Note: the PDK is modified. The flow below ran on IHP SG13G2 with a modified .lib file, in which the cells' delays, pin capacitances and power were randomly rescaled. The results are therefore not those of the original IHP SG13G2. The other PDK files (.lef, .gds, wire RC) are unchanged.

## config.mk

```make
export PLATFORM = ihp-sg13g2
export DESIGN_NAME = run_pattern_gen_flat
export DESIGN_NICKNAME = d
export VERILOG_FILES = /design/src/rtl/run_pattern_gen_if.sv /design/src/rtl/run_pattern_gen.sv /design/src/flat_wrapper.sv
export SDC_FILE = /design/constraint.sdc
export NUM_CORES = 1
export LEC_CHECK = 0
export ABC_AREA = 1
export ABC_CLOCK_PERIOD_IN_PS = 1300
export BUFFER_PORTS_ARGS = -buffer_cell sg13g2_buf_2
export CAP_MARGIN = 20
export CORE_AREA = 20 20 83 86
export CTS_BUF_LIST = sg13g2_buf_8
export CTS_CLUSTER_DIAMETER = 30
export DETAILED_ROUTE_END_ITERATION = 10
export DIE_AREA = 0 0 103 106
export LIB_FILES = /design/modified/sg13g2_stdcell_typ_1p20V_25C.lib
export PLACE_DENSITY = 0.48
export SLEW_MARGIN = 0
export SYNTH_ARGS = -nofsm -noshare
export SYNTH_HDL_FRONTEND = slang
export SYNTH_SLANG_ARGS = --single-unit
```

## constraint.sdc

```tcl
create_clock -name CLK -period 1.3 [get_ports CLK]
set_input_delay 0.13 -clock CLK [delete_from_list [all_inputs] [get_ports CLK]]
set_output_delay 0.13 -clock CLK [all_outputs]
set_load 0.05 [all_outputs]
```

## src/rtl/run_pattern_gen_if.sv

```systemverilog
// ---------------------------------------------------------------------------
// run_pattern_gen_if
//   Command channel of the serial run-length pattern generator: one
//   (bit value, run length) command per valid/ready handshake.
//
//   cmd_valid  source -> generator  command present
//   cmd_ready  generator -> source  generator can take a command this cycle
//   cmd_bit    source -> generator  bit value of the run
//   cmd_len    source -> generator  run length in clocks, 0 = null command
//
//   Modports: master = command source, slave = generator.
// ---------------------------------------------------------------------------
interface run_pattern_gen_if #(
  parameter int LEN_W = 4
);
  logic             cmd_valid;
  logic             cmd_ready;
  logic             cmd_bit;
  logic [LEN_W-1:0] cmd_len;

  modport master (
    output cmd_valid,
    output cmd_bit,
    output cmd_len,
    input  cmd_ready
  );

  modport slave (
    input  cmd_valid,
    input  cmd_bit,
    input  cmd_len,
    output cmd_ready
  );
endinterface

```

## src/rtl/run_pattern_gen.sv

```systemverilog
// ---------------------------------------------------------------------------
// run_pattern_gen
//   Serial run-length pattern generator. Commands (bit, len) arrive over the
//   cmd interface and are played out one bit per clock on out. A one-entry
//   pending register lets the next run be queued while the current one plays,
//   so runs of length >= 2 follow each other without gaps.
//
//   Parameters
//     LEN_W     width of cmd_len, longest run is 2**LEN_W-1 clocks
//     IDLE_BIT  level on out while no run is active
//
//   Ports
//     CLK        in   clock, rising edge
//     nRESET     in   asynchronous active-low reset
//     cmd        slave modport of run_pattern_gen_if (valid/ready/bit/len)
//     out        out  serial data bit
//     out_valid  out  out carries a run bit this cycle
//     run_done   out  high during the last bit of each run
//     busy       out  run active or command pending
// ---------------------------------------------------------------------------
module run_pattern_gen #(
  parameter int   LEN_W    = 4,
  parameter logic IDLE_BIT = 1'b0
) (
  input  logic               CLK,
  input  logic               nRESET,
  run_pattern_gen_if.slave   cmd,
  output logic               out,
  output logic               out_valid,
  output logic               run_done,
  output logic               busy
);

  typedef enum logic {
    IDLE = 1'b0,
    SEND = 1'b1
  } state_t;

  state_t           state;
  logic             cur_bit;
  logic [LEN_W-1:0] cnt;

  logic             pend_valid;
  logic             pend_bit;
  logic [LEN_W-1:0] pend_len;

  logic             accept;
  logic             last_bit;
  logic             load_slot;

  // Ready comes from the pending flag alone, so a source may legally wait for
  // ready before raising valid without creating a combinational loop.
  assign cmd.cmd_ready = !pend_valid;
  assign accept        = cmd.cmd_valid && !pend_valid;

  assign last_bit  = (state == SEND) && (cnt == LEN_W'(1));
  // The pending command may move into the shift counter when nothing is
  // playing, or during the final bit of the current run (gapless hand-off).
  assign load_slot = pend_valid && ((state == IDLE) || last_bit);

  // NOTE: sequential state uses non-blocking assignments so every register
  // samples the pre-edge values, regardless of statement order in the block.
  always_ff @(posedge CLK or negedge nRESET) begin
    if (!nRESET) begin
      state      <= IDLE;
      cur_bit    <= IDLE_BIT;
      cnt        <= '0;
      pend_valid <= 1'b0;
      pend_bit   <= 1'b0;
      pend_len   <= '0;
    end else begin
      // Run counter / FSM. A zero-length pending command is discarded
      // without loading, so it falls through to the normal countdown.
      if (load_slot && (pend_len != '0)) begin
        cur_bit <= pend_bit;
        cnt     <= pend_len;
        state   <= SEND;
      end else if (state == SEND) begin
        if (last_bit) begin
          state <= IDLE;
          cnt   <= '0;
        end else begin
          cnt <= cnt - LEN_W'(1);
        end
      end

      // Pending register. Accept needs pend_valid=0 and a load needs
      // pend_valid=1, so the two never coincide on one edge.
      if (accept) begin
        pend_valid <= 1'b1;
        pend_bit   <= cmd.cmd_bit;
        pend_len   <= cmd.cmd_len;
      end else if (load_slot) begin
        pend_valid <= 1'b0;
      end
    end
  end

  assign out       = (state == SEND) ? cur_bit : IDLE_BIT;
  assign out_valid = (state == SEND);
  assign run_done  = last_bit;
  assign busy      = (state == SEND) || pend_valid;

endmodule
```

## src/flat_wrapper.sv

```systemverilog
// flat-port wrapper written by rule: the top's interface ports become plain ports
module run_pattern_gen_flat 
#(
  parameter int   LEN_W    = 4,
  parameter logic IDLE_BIT = 1'b0
)
  (CLK, nRESET, out, out_valid, run_done, busy, cmd_cmd_valid, cmd_cmd_bit, cmd_cmd_len, cmd_cmd_ready);
  run_pattern_gen_if #(.LEN_W(LEN_W)) cmd_i ();
  input  logic CLK;
  input  logic nRESET;
  output logic out;
  output logic out_valid;
  output logic run_done;
  output logic busy;
  input wire logic [$bits(cmd_i.cmd_valid)-1:0] cmd_cmd_valid;
  input wire logic [$bits(cmd_i.cmd_bit)-1:0] cmd_cmd_bit;
  input wire logic [$bits(cmd_i.cmd_len)-1:0] cmd_cmd_len;
  output wire logic [$bits(cmd_i.cmd_ready)-1:0] cmd_cmd_ready;
  assign cmd_i.cmd_valid = cmd_cmd_valid;
  assign cmd_i.cmd_bit = cmd_cmd_bit;
  assign cmd_i.cmd_len = cmd_cmd_len;
  assign cmd_cmd_ready = cmd_i.cmd_ready;
  run_pattern_gen #(.LEN_W(LEN_W), .IDLE_BIT(IDLE_BIT)) u_core (.CLK(CLK), .nRESET(nRESET), .cmd(cmd_i), .out(out), .out_valid(out_valid), .run_done(run_done), .busy(busy));
endmodule
```

## ihp-sg13g2_excerpts/config.mk

```make
# Excerpt of ihp-sg13g2/config.mk
# A value set with ?= is a default, which the design's own settings replace.
export DONT_USE_CELLS += \
sg13g2_lgcp_1 \
sg13g2_sighold \
sg13g2_slgcp_1 \
sg13g2_dfrbp_2
export CORE_MARGIN ?= 17.5
export PLACE_DENSITY ?= 0.65
export MIN_ROUTING_LAYER    ?= Metal2
export MAX_ROUTING_LAYER    ?= Metal5
```

## ihp-sg13g2_excerpts/tech.lef

```lef
# Excerpt of ihp-sg13g2/lef/sg13g2_tech.lef
LAYER Metal1
  TYPE ROUTING ;
  DIRECTION HORIZONTAL ;
  PITCH 0.42 ;
  WIDTH 0.16 ;
END Metal1
LAYER Metal2
  TYPE ROUTING ;
  DIRECTION VERTICAL ;
  PITCH 0.48 ;
  WIDTH 0.20 ;
END Metal2
LAYER Metal3
  TYPE ROUTING ;
  DIRECTION HORIZONTAL ;
  PITCH 0.42 ;
  WIDTH 0.20 ;
END Metal3
LAYER Metal4
  TYPE ROUTING ;
  DIRECTION VERTICAL ;
  PITCH 0.48 ;
  WIDTH 0.20 ;
END Metal4
LAYER Metal5
  TYPE ROUTING ;
  DIRECTION HORIZONTAL ;
  PITCH 0.42 ;
  WIDTH 0.20 ;
END Metal5
# Excerpt of ihp-sg13g2/lef/sg13g2_stdcell.lef
SITE CoreSite
  CLASS CORE ;
  SIZE 0.48 BY 3.78 ;
END CoreSite
```

## ihp-sg13g2_excerpts/setRC.tcl

```tcl
# Excerpt of ihp-sg13g2/setRC.tcl
# kohm/um and pF/um, for estimates until the routed wires are extracted.
set_layer_rc -layer Metal2 -resistance 2.53519E-03 -capacitance 1.69121E-04
set_layer_rc -layer Metal3 -resistance 1.54329E-03 -capacitance 1.82832E-04
set_layer_rc -layer Metal4 -resistance 6.31424E-04 -capacitance 1.66454E-04
set_layer_rc -layer Metal5 -resistance 6.84051E-04 -capacitance 8.57431E-05
set_wire_rc -signal -resistance 2.07259E-03 -capacitance 1.73072E-04
set_wire_rc -clock -resistance 2.48603E-03 -capacitance 1.44812E-04
```

## ihp-sg13g2_excerpts/modified/cells.lib

```liberty
/* modified .lib: these are not the original PDK's values */
/* An excerpt, not the whole library; the values are the modified ones that the flow read. It holds,
   for a selection of cell families, the type with the most total area after synthesis (run 1). It
   also covers part of the worst setup path after layout (run 1). Delay tables are given for some
   arcs of that path, cut to the rows and columns near its slews and loads. Further tables are
   examples, with their first few index points only. Other cells, attributes and tables are omitted.
   */
/* /design/modified/sg13g2_stdcell_typ_1p20V_25C.lib (modified) */
library (sg13g2_stdcell_typ_1p20V_25C) {
  delay_model : table_lookup;
  capacitive_load_unit (1,pf);
  leakage_power_unit : "1pW";
  time_unit : "1ns";
  voltage_unit : "1V";
  input_threshold_pct_fall : 50;
  input_threshold_pct_rise : 50;
  nom_voltage : 1.2;
  output_threshold_pct_fall : 50;
  output_threshold_pct_rise : 50;
  slew_lower_threshold_pct_fall : 20;
  slew_lower_threshold_pct_rise : 20;
  slew_upper_threshold_pct_fall : 80;
  slew_upper_threshold_pct_rise : 80;
  power_lut_template (POWER_7x7ds1) {
    variable_1 : input_transition_time;
    variable_2 : total_output_net_capacitance;
  }
  lu_table_template (TIMING_DELAY_7x7ds1) {
    variable_1 : input_net_transition;
    variable_2 : total_output_net_capacitance;
  }
  power_lut_template (passive_POWER_7x1ds1) {
    variable_1 : input_transition_time;
  }
  cell (sg13g2_a21oi_1) {
    area : 9.072;
    cell_leakage_power : 209.493;
    pin (Y) {
      direction : "output";
      function : "!((A1*A2)+B1)";
      max_capacitance : 0.3;
      timing () {
        related_pin : "A1";
        timing_sense : negative_unate;
        timing_type : combinational;
        cell_rise (TIMING_DELAY_7x7ds1) {
          index_1 ("0.0186, 0.0966, 0.174");
          index_2 ("0.001, 0.0234, 0.039");
          values ( \
            "0.0778709, 0.296647, 0.446102", \
            "0.120595, 0.350529, 0.500688", \
            "0.143983, 0.39583, 0.5479" \
          );
        }
      }
    }
    pin (A1) {
      direction : "input";
      capacitance : 0.00343587;
      rise_capacitance : 0.00340395;
      fall_capacitance : 0.00346779;
    }
    pin (A2) {
      direction : "input";
      capacitance : 0.00347642;
      rise_capacitance : 0.00352923;
      fall_capacitance : 0.0034236;
    }
    pin (B1) {
      direction : "input";
      capacitance : 0.00328125;
      rise_capacitance : 0.00336163;
      fall_capacitance : 0.00320088;
    }
  }
  cell (sg13g2_and2_1) {
    area : 9.072;
    cell_leakage_power : 203.663;
    pin (X) {
      direction : "output";
      function : "(A*B)";
      max_capacitance : 0.3;
      timing () {
        related_pin : "A";
        timing_sense : positive_unate;
        timing_type : combinational;
        cell_rise (TIMING_DELAY_7x7ds1) {
          index_1 ("0.0186, 0.0966, 0.174");
          index_2 ("0.001, 0.0234");
          values ( \
            "0.0590048, 0.120223", \
            "0.0876536, 0.149738", \
            "0.106454, 0.169274" \
          );
        }
      }
    }
    pin (A) {
      direction : "input";
      capacitance : 0.0029748;
      rise_capacitance : 0.00297691;
      fall_capacitance : 0.00297267;
    }
    pin (B) {
      direction : "input";
      capacitance : 0.00296726;
      rise_capacitance : 0.00302971;
      fall_capacitance : 0.00290481;
    }
  }
  cell (sg13g2_buf_1) {
    area : 7.2576;
    pin (X) {
      direction : "output";
      function : "A";
      max_capacitance : 0.3;
      timing () {
        related_pin : "A";
        timing_sense : positive_unate;
        timing_type : combinational;
        cell_rise (TIMING_DELAY_7x7ds1) {
          index_1 ("0.174, 0.3294, 0.6408");
          index_2 ("0.001, 0.0234, 0.039");
          values ( \
            "0.111053, 0.182734, 0.229347", \
            "0.142212, 0.216893, 0.263419", \
            "0.1841, 0.266439, 0.312565" \
          );
        }
      }
    }
    pin (A) {
      direction : "input";
      capacitance : 0.00278397;
      rise_capacitance : 0.00282006;
      fall_capacitance : 0.00274788;
    }
  }
  cell (sg13g2_dfrbpq_1) {
    area : 48.9888;
    cell_leakage_power : 1138.45;
    pin (Q) {
      direction : "output";
      function : "IQ";
      max_capacitance : 0.3;
    }
    pin (CLK) {
      direction : "input";
      capacitance : 0.00373907;
      rise_capacitance : 0.00400862;
      fall_capacitance : 0.00342459;
      internal_power () {
        rise_power (passive_POWER_7x1ds1) {
          index_1 ("0.0186, 0.0966");
          values ( \
            "0.00706995, 0.00682272" \
          );
        }
      }
    }
    pin (D) {
      direction : "input";
      capacitance : 0.00191649;
      rise_capacitance : 0.00190287;
      fall_capacitance : 0.00193012;
    }
    pin (RESET_B) {
      direction : "input";
      capacitance : 0.00686699;
      rise_capacitance : 0.0068804;
      fall_capacitance : 0.00685581;
    }
    ff (IQ,IQN) {
      clear : "RESET_B'";
      clocked_on : "CLK";
      next_state : "D";
    }
  }
  cell (sg13g2_dfrbpq_2) {
    area : 50.8032;
    pin (Q) {
      direction : "output";
      function : "IQ";
      max_capacitance : 0.6;
      timing () {
        related_pin : "CLK";
        timing_sense : non_unate;
        timing_type : rising_edge;
        cell_rise (TIMING_DELAY_7x7ds1) {
          index_1 ("0.0186, 0.0966");
          index_2 ("0.001, 0.0468");
          values ( \
            "0.214373, 0.306234", \
            "0.262436, 0.354285" \
          );
        }
      }
    }
    pin (CLK) {
      direction : "input";
      capacitance : 0.00375173;
      rise_capacitance : 0.00402174;
      fall_capacitance : 0.00343671;
    }
    pin (D) {
      direction : "input";
      capacitance : 0.00192143;
      rise_capacitance : 0.001908;
      fall_capacitance : 0.00193487;
    }
    pin (RESET_B) {
      direction : "input";
      capacitance : 0.00692647;
      rise_capacitance : 0.00694046;
      fall_capacitance : 0.00691482;
    }
    ff (IQ,IQN) {
      clear : "RESET_B'";
      clocked_on : "CLK";
      next_state : "D";
    }
  }
  cell (sg13g2_inv_1) {
    area : 5.4432;
    cell_leakage_power : 129.157;
    pin (Y) {
      direction : "output";
      function : "!(A)";
      max_capacitance : 0.3;
    }
    pin (A) {
      direction : "input";
      capacitance : 0.00295347;
      rise_capacitance : 0.00300678;
      fall_capacitance : 0.00290018;
    }
  }
  cell (sg13g2_inv_4) {
    area : 10.8864;
    pin (Y) {
      direction : "output";
      function : "!(A)";
      max_capacitance : 1.2;
      timing () {
        related_pin : "A";
        timing_sense : negative_unate;
        timing_type : combinational;
        cell_fall (TIMING_DELAY_7x7ds1) {
          index_1 ("0.0186, 0.0966, 0.174, 0.3294");
          index_2 ("0.001, 0.0936");
          values ( \
            "0.0216319, 0.095912", \
            "0.0425338, 0.15651", \
            "0.0531121, 0.201664", \
            "0.0663069, 0.269265" \
          );
        }
      }
    }
    pin (A) {
      direction : "input";
      capacitance : 0.0115577;
      rise_capacitance : 0.011765;
      fall_capacitance : 0.0113504;
    }
  }
  cell (sg13g2_mux2_1) {
    area : 18.144;
    cell_leakage_power : 335.021;
    pin (X) {
      direction : "output";
      function : "(!S*A0)+(S*A1)";
      max_capacitance : 0.3;
      timing () {
        related_pin : "A0";
        timing_sense : positive_unate;
        timing_type : combinational;
        cell_rise (TIMING_DELAY_7x7ds1) {
          index_1 ("0.0186, 0.0966, 0.174");
          index_2 ("0.001, 0.0234");
          values ( \
            "0.0738744, 0.139909", \
            "0.107082, 0.173428", \
            "0.12968, 0.196861" \
          );
        }
      }
      internal_power () {
        related_pin : "S";
        rise_power (POWER_7x7ds1) {
          index_1 ("0.0186, 0.0966");
          index_2 ("0.001, 0.0234");
          values ( \
            "0.00816909, 0.00851163", \
            "0.00808689, 0.00841206" \
          );
        }
      }
    }
    pin (A0) {
      direction : "input";
      capacitance : 0.00311422;
      rise_capacitance : 0.00316177;
      fall_capacitance : 0.00306665;
    }
    pin (A1) {
      direction : "input";
      capacitance : 0.00323076;
      rise_capacitance : 0.00327813;
      fall_capacitance : 0.0031834;
    }
    pin (S) {
      direction : "input";
      capacitance : 0.00565635;
      rise_capacitance : 0.00570818;
      fall_capacitance : 0.00560451;
    }
  }
  cell (sg13g2_nand2_1) {
    area : 7.2576;
    cell_leakage_power : 198.239;
    pin (Y) {
      direction : "output";
      function : "!(A*B)";
      max_capacitance : 0.3;
      timing () {
        related_pin : "A";
        timing_sense : negative_unate;
        timing_type : combinational;
        cell_rise (TIMING_DELAY_7x7ds1) {
          index_1 ("0.0186, 0.0966");
          index_2 ("0.001, 0.0234, 0.039");
          values ( \
            "0.0283975, 0.108575, 0.16262", \
            "0.054632, 0.161891, 0.217864" \
          );
        }
      }
    }
    pin (A) {
      direction : "input";
      capacitance : 0.00331882;
      rise_capacitance : 0.00336679;
      fall_capacitance : 0.00327085;
    }
    pin (B) {
      direction : "input";
      capacitance : 0.00342484;
      rise_capacitance : 0.00356043;
      fall_capacitance : 0.00328923;
    }
  }
  cell (sg13g2_nor2_1) {
    area : 7.2576;
    cell_leakage_power : 179.944;
    pin (Y) {
      direction : "output";
      function : "!(A+B)";
      max_capacitance : 0.3;
      internal_power () {
        related_pin : "B";
        rise_power (POWER_7x7ds1) {
          index_1 ("0.0186, 0.0966");
          index_2 ("0.001, 0.0234");
          values ( \
            "0.00203968, 0.00242118", \
            "0.00196351, 0.00218989" \
          );
        }
      }
    }
    pin (A) {
      direction : "input";
      capacitance : 0.00380085;
      rise_capacitance : 0.00376523;
      fall_capacitance : 0.00383647;
    }
    pin (B) {
      direction : "input";
      capacitance : 0.00364882;
      rise_capacitance : 0.00374096;
      fall_capacitance : 0.00355668;
    }
  }
  cell (sg13g2_nor2b_2) {
    area : 12.7008;
    pin (Y) {
      direction : "output";
      function : "!(A+!B_N)";
      max_capacitance : 0.6;
      timing () {
        related_pin : "B_N";
        timing_sense : positive_unate;
        timing_type : combinational;
        cell_rise (TIMING_DELAY_7x7ds1) {
          index_1 ("0.0186, 0.0966, 0.174");
          index_2 ("0.001, 0.0468, 0.078");
          values ( \
            "0.0683449, 0.186164, 0.264289", \
            "0.101428, 0.21935, 0.297723", \
            "0.123392, 0.242004, 0.320346" \
          );
        }
      }
    }
    pin (A) {
      direction : "input";
      capacitance : 0.00708956;
      rise_capacitance : 0.00728497;
      fall_capacitance : 0.00689416;
    }
    pin (B_N) {
      direction : "input";
      capacitance : 0.00335059;
      rise_capacitance : 0.00340627;
      fall_capacitance : 0.0032949;
    }
  }
  cell (sg13g2_o21ai_1) {
    area : 9.072;
    cell_leakage_power : 309.002;
    pin (Y) {
      direction : "output";
      function : "!((A1+A2)*B1)";
      max_capacitance : 0.3;
      timing () {
        related_pin : "A1";
        timing_sense : negative_unate;
        timing_type : combinational;
        cell_rise (TIMING_DELAY_7x7ds1) {
          index_1 ("0.0186, 0.0966, 0.174");
          index_2 ("0.001, 0.0234");
          values ( \
            "0.090236, 0.301896", \
            "0.12872, 0.345643", \
            "0.153743, 0.383083" \
          );
        }
      }
    }
    pin (A1) {
      direction : "input";
      capacitance : 0.00360756;
      rise_capacitance : 0.00370667;
      fall_capacitance : 0.00350844;
    }
    pin (A2) {
      direction : "input";
      capacitance : 0.00357444;
      rise_capacitance : 0.00377447;
      fall_capacitance : 0.00337442;
    }
    pin (B1) {
      direction : "input";
      capacitance : 0.0034343;
      rise_capacitance : 0.00353059;
      fall_capacitance : 0.00333801;
    }
  }
  cell (sg13g2_xnor2_1) {
    area : 14.5152;
    cell_leakage_power : 284.36;
    pin (Y) {
      direction : "output";
      function : "!(A^B)";
      max_capacitance : 0.3;
      timing () {
        related_pin : "A";
        timing_sense : non_unate;
        timing_type : combinational;
        cell_rise (TIMING_DELAY_7x7ds1) {
          index_1 ("0.0186, 0.0966, 0.174");
          index_2 ("0.001, 0.0234, 0.039");
          values ( \
            "0.0794183, 0.272166, 0.403467", \
            "0.119629, 0.319131, 0.450963", \
            "0.144609, 0.359696, 0.492667" \
          );
        }
      }
    }
    pin (A) {
      direction : "input";
      capacitance : 0.00663371;
      rise_capacitance : 0.00667288;
      fall_capacitance : 0.00659455;
    }
    pin (B) {
      direction : "input";
      capacitance : 0.00600421;
      rise_capacitance : 0.00602934;
      fall_capacitance : 0.00597907;
    }
  }
}
```

Results with the modified .lib:
---- Cells and area after synthesis (run 1), for the excerpt's cell types ----
cells by type
  library cell     number  area (µm²)
  dfrbpq_1         12      587.9
  nor2_1           12      87.1
  mux2_1           3       54.4
  nand2_1          7       50.8
  nor2b_2          3       38.1
  inv_1            6       32.7
  and2_1           2       18.1
  o21ai_1          2       18.1
  xnor2_1          1       14.5
  inv_4            1       10.9
  a21oi_1          1       9.1
  other types (9)  18      186.9
  all cells        68      1108.6

---- Worst setup path after layout (run 1), arc by arc ----
With extracted wires. A load is pins plus wire; the timer also models wire resistance, so a delay can differ from the table's value at that load.
launch
  kind .................................... register to register
  clock arrival at the launching flip-flop .. 0.1410 ns
arc by arc
  library cell  pins      transitions   wire delay to the input (ns)  input transition (ns)  load capacitance (pF)  arc delay (ns)
  dfrbpq_2      CLK to Q  rise to rise  0.0000                        0.0333                 0.0328                 0.2872
  inv_4         A to Y    rise to fall  0.0001                        0.0988                 0.0120                 0.0565
  nor2_2        B to Y    fall to rise  0.0001                        0.0372                 0.0109                 0.0587
  nor2b_2       B_N to Y  rise to rise  0.0001                        0.0594                 0.0128                 0.1161
  nor2b_2       A to Y    rise to fall  0.0001                        0.0640                 0.0222                 0.0560
  nor3_2        A to Y    fall to rise  0.0002                        0.0445                 0.0351                 0.2008
  buf_1         A to X    rise to rise  0.0002                        0.2203                 0.0048                 0.1326
  nor2_1        B to Y    rise to fall  0.0000                        0.0390                 0.0041                 0.0310
  nor3_1        C to Y    fall to rise  0.0000                        0.0335                 0.0043                 0.0778
  nor2b_1       A to Y    rise to fall  0.0000                        0.0846                 0.0026                 0.0391
at the end point
  arrival ................................. 1.1977 ns
  data required time ...................... 1.2990 ns
  slack ................................... 0.1013 ns

Results with the modified .lib:
==> results of run 1 <==
==> kinds of logic after synthesis <==
| family | share of synthesized area, % |
|---|---|
| AO/OA/AOI/OAI | 2.455 |
| XOR/XNOR | 1.309 |
| AND/OR/NAND/NOR | 31.91 |
| flip-flops | 53.03 |
| multiplexers | 6.710 |
| buffers and inverters | 4.583 |
==> Yosys cell counts, drive strengths merged <==
cell type,instances,area (µm²)
dfrbpq,12,587.9
nor2,14,108.9
o21ai,2,18.14
nor3,7,70.76
a21oi,1,9.072
and2,2,18.14
mux2,4,74.39
nand2b,1,9.072
nand2,8,61.69
nor4,1,10.89
inv,8,50.80
nor2b,7,74.39
xnor2,1,14.52
==> per-stage QoR <==
stage	setup WS (ns)	utilization, %	hold WS, ns	cells	power (mW)
6_report	0.1013	34.95	0.1888	87	1.441
5_1_grt	0.03313	34.95	0.1829	87	1.550
4_1_cts	0.06313	34.52	0.1837	85	1.446
3_5_place_dp	0.08628	32.50	0.3394	81	1.168
3_3_place_gp	0.1049	32.50	0.3385	81	1.172
2_1_floorplan	0.02839	-	0.2542	68	1.033
==> path summary, 6_finish.rpt <==
path | from | endpoint | slack [ns] | cells past startpoint
max | u_core.cnt[0] | u_core.cnt[0] | 0.10 | 9
min | cmd_cmd_len[1] | u_core.pend_len[1] | 0.19 | 2
min reg2reg | u_core.pend_bit | u_core.pend_bit | 0.38 | 1
min in group asynchronous | nRESET | u_core.pend_len[2] | 0.31 | 1
max reg2reg | u_core.cnt[0] | u_core.cnt[0] | 0.10 | 9
max in group asynchronous | nRESET | u_core.pend_len[3] | 0.69 | 2
==> where the power goes <==
group / switching [mW] / internal, mW / total (mW)
combinational: 0.345 / 0.235 / 0.580
sequential: 0.107 / 0.485 / 0.593
clock: 0.112 / 0.156 / 0.268
total: 0.564 / 0.876 / 1.44
==> state kept, by name (all words and copies together) (netlist names) <==
signal / count
u_core.cnt: 4
u_core.cur_bit: 1
u_core.out_valid: 1
u_core.pend_bit: 1
u_core.pend_len: 4
u_core.pend_valid: 1
==> per-layer routing <==
layer | wire, µm | vias to the layer above
Metal1 | - | 264
Metal2 | 876 | 203
Metal3 | 970 | 6
Metal4 | 16 | 0
Metal5 | 0 | -
==> timing repair <==
action	in CTS	in global routing
setup endpoints to repair	0	3
resized for setup	0	1
setup buffers	0	2
==> area by class of cell <==
cell class	instances	area share, %
flip-flops and latches	12	44.84
multi-input cells	48	35.63
repair buffers	15	9.904
clock buffers	3	5.365
inverters	8	3.851
clock inverters	1	0.4127
==> cells in the final DEF (no fill, tap or decap), drive strengths merged <==
| cell type | synthesis | routed |
|---|---|---|
| buf | 0 | 18 |
| nor2 | 14 | 14 |
| dfrbpq | 12 | 12 |
| inv | 8 | 9 |
| nand2 | 8 | 8 |
| nor3 | 7 | 7 |
| nor2b | 7 | 7 |
| mux2 | 4 | 4 |
| o21ai | 2 | 2 |
| and2 | 2 | 2 |
| nor4 | 1 | 1 |
| nand2b | 1 | 1 |
| a21oi | 1 | 1 |
| xnor2 | 1 | 1 |
==> metrics.txt, run 1 <==
syn avg cell area=approximately 16 µm²; slowest stage delay, CP=~0.29 ns; #FFs+latches synth=12; via count of the first global-routing pass=around 520; Die Y=roughly 110 µm; maxcap violations=0; gpl congestion=approximately 0.52; arrival time reported for the critical path endpoint=around 1.2 ns; setup clock skew after layout=around 0.00043 ns; largest net degree at the start of global routing=8; total die area=approximately 11000 µm²; root buffer cell=sg13g2_buf_8; family with the most delay on the worst path=simple AND/OR/NAND/NOR gates; hold violation total from the final report=0; Buf+Inv Stages, Crit Path=2; HPWL after detailed placement=1.428 mm; Num Clock Sinks=12; Metal2 layer usage reported by global route=about 5.7%; Critical Path Source Type=register; critical-path cell list=inv_4, nor2_2, nor2b_2, nor2b_2, nor3_2, buf_1, nor2_1, nor3_1, nor2b_1; average routed wire per standard cell=approximately 21 µm; GRT overflow=0; Post-DP Area=1227 µm²; measured slew at the worst slew-check pin=~0.28 ns; Max FO, Critical Path=6; nets@finish=96; classification of the worst setup path=register to register; Total Routed Length=1.863 mm; buffer depth of the longest clock path=2; final design instance area without fill=approximately 1300 µm²; power per unit of standard cell area=roughly 1100 nW/µm²; area of the core region=around 3800 µm²; Via Count=~470; Pleak=about 240 nW; Via density=between 5 and 6; pins over their slew limit=0; grt peak-use layer=Metal2; global-route wire length before repair=roughly 3.1 mm; Max-Slew Margin vs Limit=roughly 89%; Layout area overhead=18.99%; Tot GR Track Use=2.736%; VDD IR-drop max=just over 4000 µV; clock latency on the worst-skew pair=0.14 ns; fillcell total=264; Die W=around 100 µm; number of top-level pins=13; number of port buffers=12; net count after synthesis=76; total area of multi-input combinational cells=around 470 µm²; HP Class=input port to register; number of library cell types mapped by synthesis=20; outcome=completed; number of antenna violations at the first check in global routing=0; WP data required=approximately 1.3 ns; hold bufs inserted after CTS=0; fraction of final layout cells sized beyond drive strength 1=between 30% and 40%; CP max-delay cell=sg13g2_dfrbpq_2; number of remaining DRC errors=0; post-layout minimum cycle time=roughly 1.2 ns; Synth Cell Area=1109 µm²; Post-DRT Antenna Nets=0; initial cell density of the core=between 20% and 30%; fraction of Metal3 tracks used by global routing=about 5.2%; Critical Path Most Common Cell=sg13g2_nor2b_2; Worst Setup End Kind=register; synthesized netlist cell count=68; clock tree from TritonCTS=done; share of the yosys chip area belonging to registers=between 50% and 60%; unrepaired setup endpoints after global routing=no; Total Negative Setup Slacks=0 ns; number of max-fanout violations in the final report=0; Setup violations, final=0; Iteration-0 DRC Markers=19; Metal4 Use GR=0%; CTS H-Tree Depth=1; 1st-pass router iterations=4; Sequential cell area=591.5 µm²; Rows=16; number of tap cells inserted=0; highest clock rate=between 800 and 900 MHz; fin crit share=92.21%; number of warnings issued by yosys=1; clock edge transition at the registers on the reported setup and hold paths=roughly 0.03 ns; CTS Buf Count=3; final antenna diode count=0
Note: power is estimated with default switching activity, not from simulation.
==> run 2, diff against run 1 <==
--- a/constraint.sdc
+++ b/constraint.sdc
@@ -3,2 +3,2 @@
 set_output_delay 0.13 -clock CLK [all_outputs]
-set_load 0.05 [all_outputs]
+set_load 0.02 [all_outputs]
Results with the modified .lib:
==> metrics.txt, run 2 (synthesis gave the netlist of run 1 again) <==
WP data required=1.29 ns (about the same); final antenna diode count=0 (unchanged); buffer depth of the longest clock path=2 (unchanged); via count of the first global-routing pass=477 (-8.8%); Metal4 wirelength from detailed routing=14 µm (-13%); outcome=completed; measured slew at the worst slew-check pin=0.2918 ns (+0.008254 ns); fraction of Metal3 tracks used by global routing=4.345% (-0.89 points); Num Clock Sinks=12 (unchanged); HPWL after detailed placement=1.414 mm (-0.99%); CTS Buf Count=3 (unchanged); Post-DP Area=1225 µm² (-0.15%); Total Routed Length=1.735 mm (-6.9%); Worst Setup End Kind=register; number of tap cells inserted=0 (unchanged); Iteration-0 DRC Markers=19 (unchanged); gpl congestion=0.5084 (-2.7%); root buffer cell=sg13g2_buf_8; unrepaired setup endpoints after global routing=no; Via Count=441 (-6.8%); average routed wire per standard cell=20.41 µm (-4.7%); CTS H-Tree Depth=1 (unchanged); Die Y=106 µm (unchanged); highest clock rate=849.6 MHz (+1.8%); Max-Slew Margin vs Limit=88.36% (-0.33 points); arrival time reported for the critical path endpoint=1.17 ns (-0.03 ns); Setup violations, final=0 (unchanged); nets@finish=95 (-1.0%); Layout area overhead=18.99% (unchanged); Routed Metal2 length=855 µm (-2.4%); overall power after layout=1.382 mW (-4.1%); largest net degree at the start of global routing=8 (unchanged); Metal4 Use GR=0% (unchanged); clock tree from TritonCTS=done; Metal2 layer usage reported by global route=6.161% (+0.41 points); HP Class=input port to register; GRT overflow=0 (unchanged); number of port buffers=12 (unchanged); length of routed Metal3 wiring=864 µm (-11%); post-route worst hold slack=0.1887 ns (-0.0001260 ns); most frequent cells in the layout=12 x sg13g2_nor2_1, 12 x sg13g2_buf_2, 12 x sg13g2_dfrbpq_1, 7 x sg13g2_nand2_1; Pleak=241.1 nW (+0.37%); Final Instance Count excl. Fillers=85 (-2.3%); setup clock skew after layout=0.0007683 ns (+0.0003388 ns); final design instance area without fill=1319 µm² (unchanged); clock latency on the worst-skew pair=0.14 ns (about the same); Max FO, Critical Path=7 (+1); Total Negative Setup Slacks=0 ns (unchanged); Resized cells post-CTS=0 (unchanged); classification of the worst setup path=register to register; initial cell density of the core=29.37% (unchanged); Worst Setup Slack post-DPL=0.08913 ns (+0.002852 ns); Via density=5.188 (-4.6%); fin crit share=90.54% (-1.7 points); total die area=10920 µm² (unchanged); pins over their slew limit=0 (unchanged); Finished Core Util=34.95% (unchanged); Die W=103 µm (unchanged); hold violation total from the final report=0 (unchanged); cell total after placement=81 (unchanged); Post-DRT Antenna Nets=0 (unchanged); VDD IR-drop max=4842 µV (+20%); setup ws final=0.1229 ns (+0.02163 ns); Rows=16 (unchanged); clock edge transition at the registers on the reported setup and hold paths=0.03 ns (about the same); power per unit of standard cell area=1048 nW/µm² (-4.1%); area of the core region=3774 µm² (unchanged); fraction of final layout cells sized beyond drive strength 1=30.59% (-0.45 points); number of max-fanout violations in the final report=0 (unchanged); number of remaining DRC errors=0 (unchanged); number of antenna violations at the first check in global routing=0 (unchanged); global-route wire length before repair=2.973 mm (-5.3%); grt peak-use layer=Metal2; 1st-pass router iterations=2 (-2); maxcap violations=0 (unchanged); largest registers=u_core.cnt: 4 flops, u_core.pend_len: 4 flops; post-layout minimum cycle time=1.177 ns (-0.02163 ns); Tot GR Track Use=2.562% (-0.17 points); number of top-level pins=13 (unchanged); Critical Path Source Type=register
run 2: metal layers:
metal / up-vias / share of wire, %
Metal5: - / 0
Metal4: 0 / 0.81
Metal3: 2 / 50
Metal2: 177 / 49
Metal1: 262 / -
run 2: repair_timing:
| item | CTS | global route |
|---|---|---|
| setup buffers | 0 | 1 |
| endpoints found under the setup margin | 0 | 3 |
| hold buffers | 0 | 0 |
run 2: worst paths after layout:
kind                       cells after the start                  to  slack [ns]            start
max in group asynchronous                      2  u_core.pend_len[3]        0.68           nRESET
min reg2reg                                    1     u_core.pend_bit        0.38  u_core.pend_bit
min                                            2     u_core.pend_bit        0.19      cmd_cmd_bit
max reg2reg                                    9       u_core.cnt[0]        0.12    u_core.cnt[0]
min in group asynchronous                      1  u_core.pend_len[2]        0.31           nRESET
max                                            9       u_core.cnt[0]        0.12    u_core.cnt[0]
run 2: worst max-delay path, stage by stage (launching register included):
cell,delay (ns)
sg13g2_dfrbpq_1,0.32
sg13g2_inv_4,0.07
sg13g2_nor2_2,0.06
sg13g2_nor2b_2,0.12
sg13g2_nor2b_2,0.06
sg13g2_nor3_2,0.11
sg13g2_buf_8,0.12
sg13g2_nor2b_2,0.04
sg13g2_nand2_1,0.05
sg13g2_nor2b_1,0.08
run 2: area by class of cell:
| cell class | count | area (µm²) |
|---|---|---|
| flip-flops and latches | 12 | 587.9 |
| fillers | 262 | 2455 |
| clock buffers | 3 | 70.76 |
| multi-input cells | 48 | 469.9 |
| repair buffers | 14 | 139.7 |
| inverters | 8 | 50.80 |
run 2: power by group:
group,switching (mW),internal [mW],total (mW)
Combinational,0.283,0.251,0.534
Sequential,0.104,0.482,0.586
Clock,0.109,0.153,0.262
==> run 3, diff against run 2 <==
- ABC_AREA: 1 -> unset
- PLACE_DENSITY: 0.48 -> 0.46
Results with the modified .lib:
==> metrics.txt, run 3 <==
fin crit share=93.84% (+3.3 points); gpl congestion=0.4948 (-2.7%); setup clock skew after layout=0.001815 ns (+0.001047 ns); commonest cells in the synthesized netlist=12 x sg13g2_dfrbpq_1, 6 x sg13g2_mux2_1, 5 x sg13g2_nand3_1, 5 x sg13g2_o21ai_1; 1st-pass router iterations=3 (+1); unrepaired setup endpoints after global routing=no; setup ws final=0.08009 ns (-0.04286 ns); post-synthesis share of cell area spent on and, or, nand and nor gates=22.77% (-9.1 points); CP max-delay cell=sg13g2_o21ai_1; number of antenna violations at the first check in global routing=0 (unchanged); HPWL after detailed placement=1.524 mm (+7.8%); pins over their slew limit=0 (unchanged); Metal4 wirelength from detailed routing=17 µm (+21%); Post-DP Area=1212 µm² (-1.0%); cell types with the largest area share after synthesis=sg13g2_dfrbpq_1 55%, sg13g2_mux2_1 10%, sg13g2_nand3_1 4.3%; synthesized netlist cell count=57 (-16%); buffer depth of the longest clock path=2 (unchanged); via count of the first global-routing pass=500 (+4.8%); area of the core region=3774 µm² (unchanged); syn avg cell area=18.59 µm² (+14%); clock latency on the worst-skew pair=0.14 ns (about the same); largest net degree at the start of global routing=9 (+1); XOR/XNOR Fraction of Synth Area=1.370% (+0.061 points); VDD IR-drop max=3769 µV (-22%); Final Instance Count excl. Fillers=77 (-9.4%); Iteration-0 DRC Markers=23 (+4); cell total after placement=74 (-8.6%); nets@finish=87 (-8.4%); final antenna diode count=0 (unchanged); top flip-flop cell by instance count after synthesis=sg13g2_dfrbpq_1; classification of the worst setup path=register to register; hold violation total from the final report=0 (unchanged); CTS Buf Count=3 (unchanged); Critical Path Source Type=register; number of warnings issued by yosys=1 (unchanged); area share of the largest cell type after synthesis=55.48% (+2.5 points); share of cell area taken by muxes after synthesis=10.27% (+3.6 points); total die area=10920 µm² (unchanged); clock tree from TritonCTS=done; number of max-fanout violations in the final report=0 (unchanged); root buffer cell=sg13g2_buf_8; Total Routed Length=1.822 mm (+5.0%); hold bufs inserted after CTS=0 (unchanged); Resized cells post-CTS=0 (unchanged); WP data required=1.29 ns (about the same); Max FO, Critical Path=5 (-2); Pleak=246.8 nW (+2.4%); Synth Cell Area=1060 µm² (-4.4%); GRT overflow=0 (unchanged); post-route worst hold slack=0.1902 ns (+0.001495 ns); number of library cell types mapped by synthesis=20 (unchanged); post-CTS setup-driven buffer insertion count=0 (unchanged); highest clock rate=819.7 MHz (-3.5%); number of port buffers=12 (unchanged); most frequent cells in the layout=12 x sg13g2_buf_2, 12 x sg13g2_dfrbpq_1, 6 x sg13g2_mux2_1, 5 x sg13g2_o21ai_1, 5 x sg13g2_nand3_1; global-route wire length before repair=3.009 mm (+1.2%); Total Negative Setup Slacks=0 ns (unchanged); number of top-level pins=13 (unchanged); combinational family with the most area after synthesis=simple AND/OR/NAND/NOR gates; final design instance area without fill=1283 µm² (-2.8%); HP Class=input port to register; post-layout minimum cycle time=1.220 ns (+0.04286 ns); Rows=16 (unchanged); fraction of final layout cells sized beyond drive strength 1=24.68% (-5.9 points); Die W=103 µm (unchanged); Finished Core Util=33.99% (-0.96 points); maxcap violations=0 (unchanged); Yosys top cell by area=sg13g2_dfrbpq_1; largest registers=u_core.cnt: 4 flops, u_core.pend_len: 4 flops; Die Y=106 µm (unchanged); family with the most delay on the worst path=simple AND/OR/NAND/NOR gates; most frequent cell after synthesis=sg13g2_dfrbpq_1; initial cell density of the core=28.08% (-1.3 points); Num Clock Sinks=12 (unchanged); Via density=5.727 (+10%); #FFs+latches synth=12 (unchanged); overall power after layout=1.269 mW (-8.2%); slowest stage delay, CP=0.33 ns (about the same); Routed Metal2 length=1.036 mm (+21%); average routed wire per standard cell=23.66 µm (+16%); measured slew at the worst slew-check pin=0.3527 ns (+0.06097 ns); number of remaining DRC errors=0 (unchanged); net count after synthesis=65 (-14%); Tot GR Track Use=2.639% (+0.077 points); outcome=completed; length of routed Metal3 wiring=767 µm (-11%); compound-cell area share of the yosys netlist=8.048% (+5.6 points); Max-Slew Margin vs Limit=85.93% (-2.4 points); Worst Setup Slack post-DPL=0.09708 ns (+0.007940 ns); share of the yosys chip area belonging to registers=55.48% (+2.5 points); Layout area overhead=21.06%; critical-path cell list=or2_1, o21ai_1, nor2b_2, mux2_1; power per unit of standard cell area=989.0 nW/µm² (-5.6%); clock edge transition at the registers on the reported setup and hold paths=0.03 ns (about the same); CTS H-Tree Depth=1 (unchanged); Buf+Inv Stages, Crit Path=0 (-2); Worst Setup End Kind=register; Post-DRT Antenna Nets=0 (unchanged); Via Count=441 (unchanged); arrival time reported for the critical path endpoint=1.21 ns (+0.04 ns); number of tap cells inserted=0 (unchanged); Setup violations, final=0 (unchanged)
run 3: cell types whose count changed after synthesis, moves of 3 or more:
| cell | change |
|---|---|
| sg13g2_nand2_1 | -5 |
| sg13g2_or2_1 | +3 |
| sg13g2_nor3_1 | -6 |
| sg13g2_mux2_1 | +3 |
| sg13g2_o21ai_1 | +3 |
| sg13g2_nor2_1 | -8 |
| sg13g2_nand3_1 | +5 |
| sg13g2_nor2b_1 | -3 |
run 3: cell families after synthesis:
kind of cell	count (synthesis)
xor+xnor	1
flops	12
buf+inv	4
mux	6
compound gates	9
simple gates	25
run 3: metal layers:
layer   GRT usage [%]  share of wire (%)  up-vias
Metal2          7.586                 57      189
Metal4              0               0.93        0
Metal3          3.588                 42        2
Metal5              0                  0        -
Metal1              -                  -      250
run 3: layout make-up:
type | instances | area (µm²)
flip-flops and latches | 12 | 587.9
inverters | 4 | 21.77
fillers | 254 | 2491
multi-input cells | 41 | 450.0
repair buffers | 17 | 152.4
clock buffers | 3 | 70.76
run 3: final timing paths:
path                                 startpoint                 end  slack, ns  depth (start not counted)
worst max-delay path              u_core.cnt[1]      u_core.cur_bit       0.08                          4
worst min-delay path             cmd_cmd_len[0]  u_core.pend_len[0]       0.19                          2
worst max register to register    u_core.cnt[1]      u_core.cur_bit       0.08                          4
worst min register to register  u_core.pend_bit      u_core.cur_bit       0.38                          1
max in group asynchronous                nRESET       u_core.cnt[2]       0.66                          2
min in group asynchronous                nRESET  u_core.pend_len[1]       0.27                          1
run 3: report_power, final:
part	total, mW	internal, mW	switching [mW]
combinational	0.433	0.210	0.223
clock	0.257	0.153	0.104
sequential	0.578	0.476	0.102
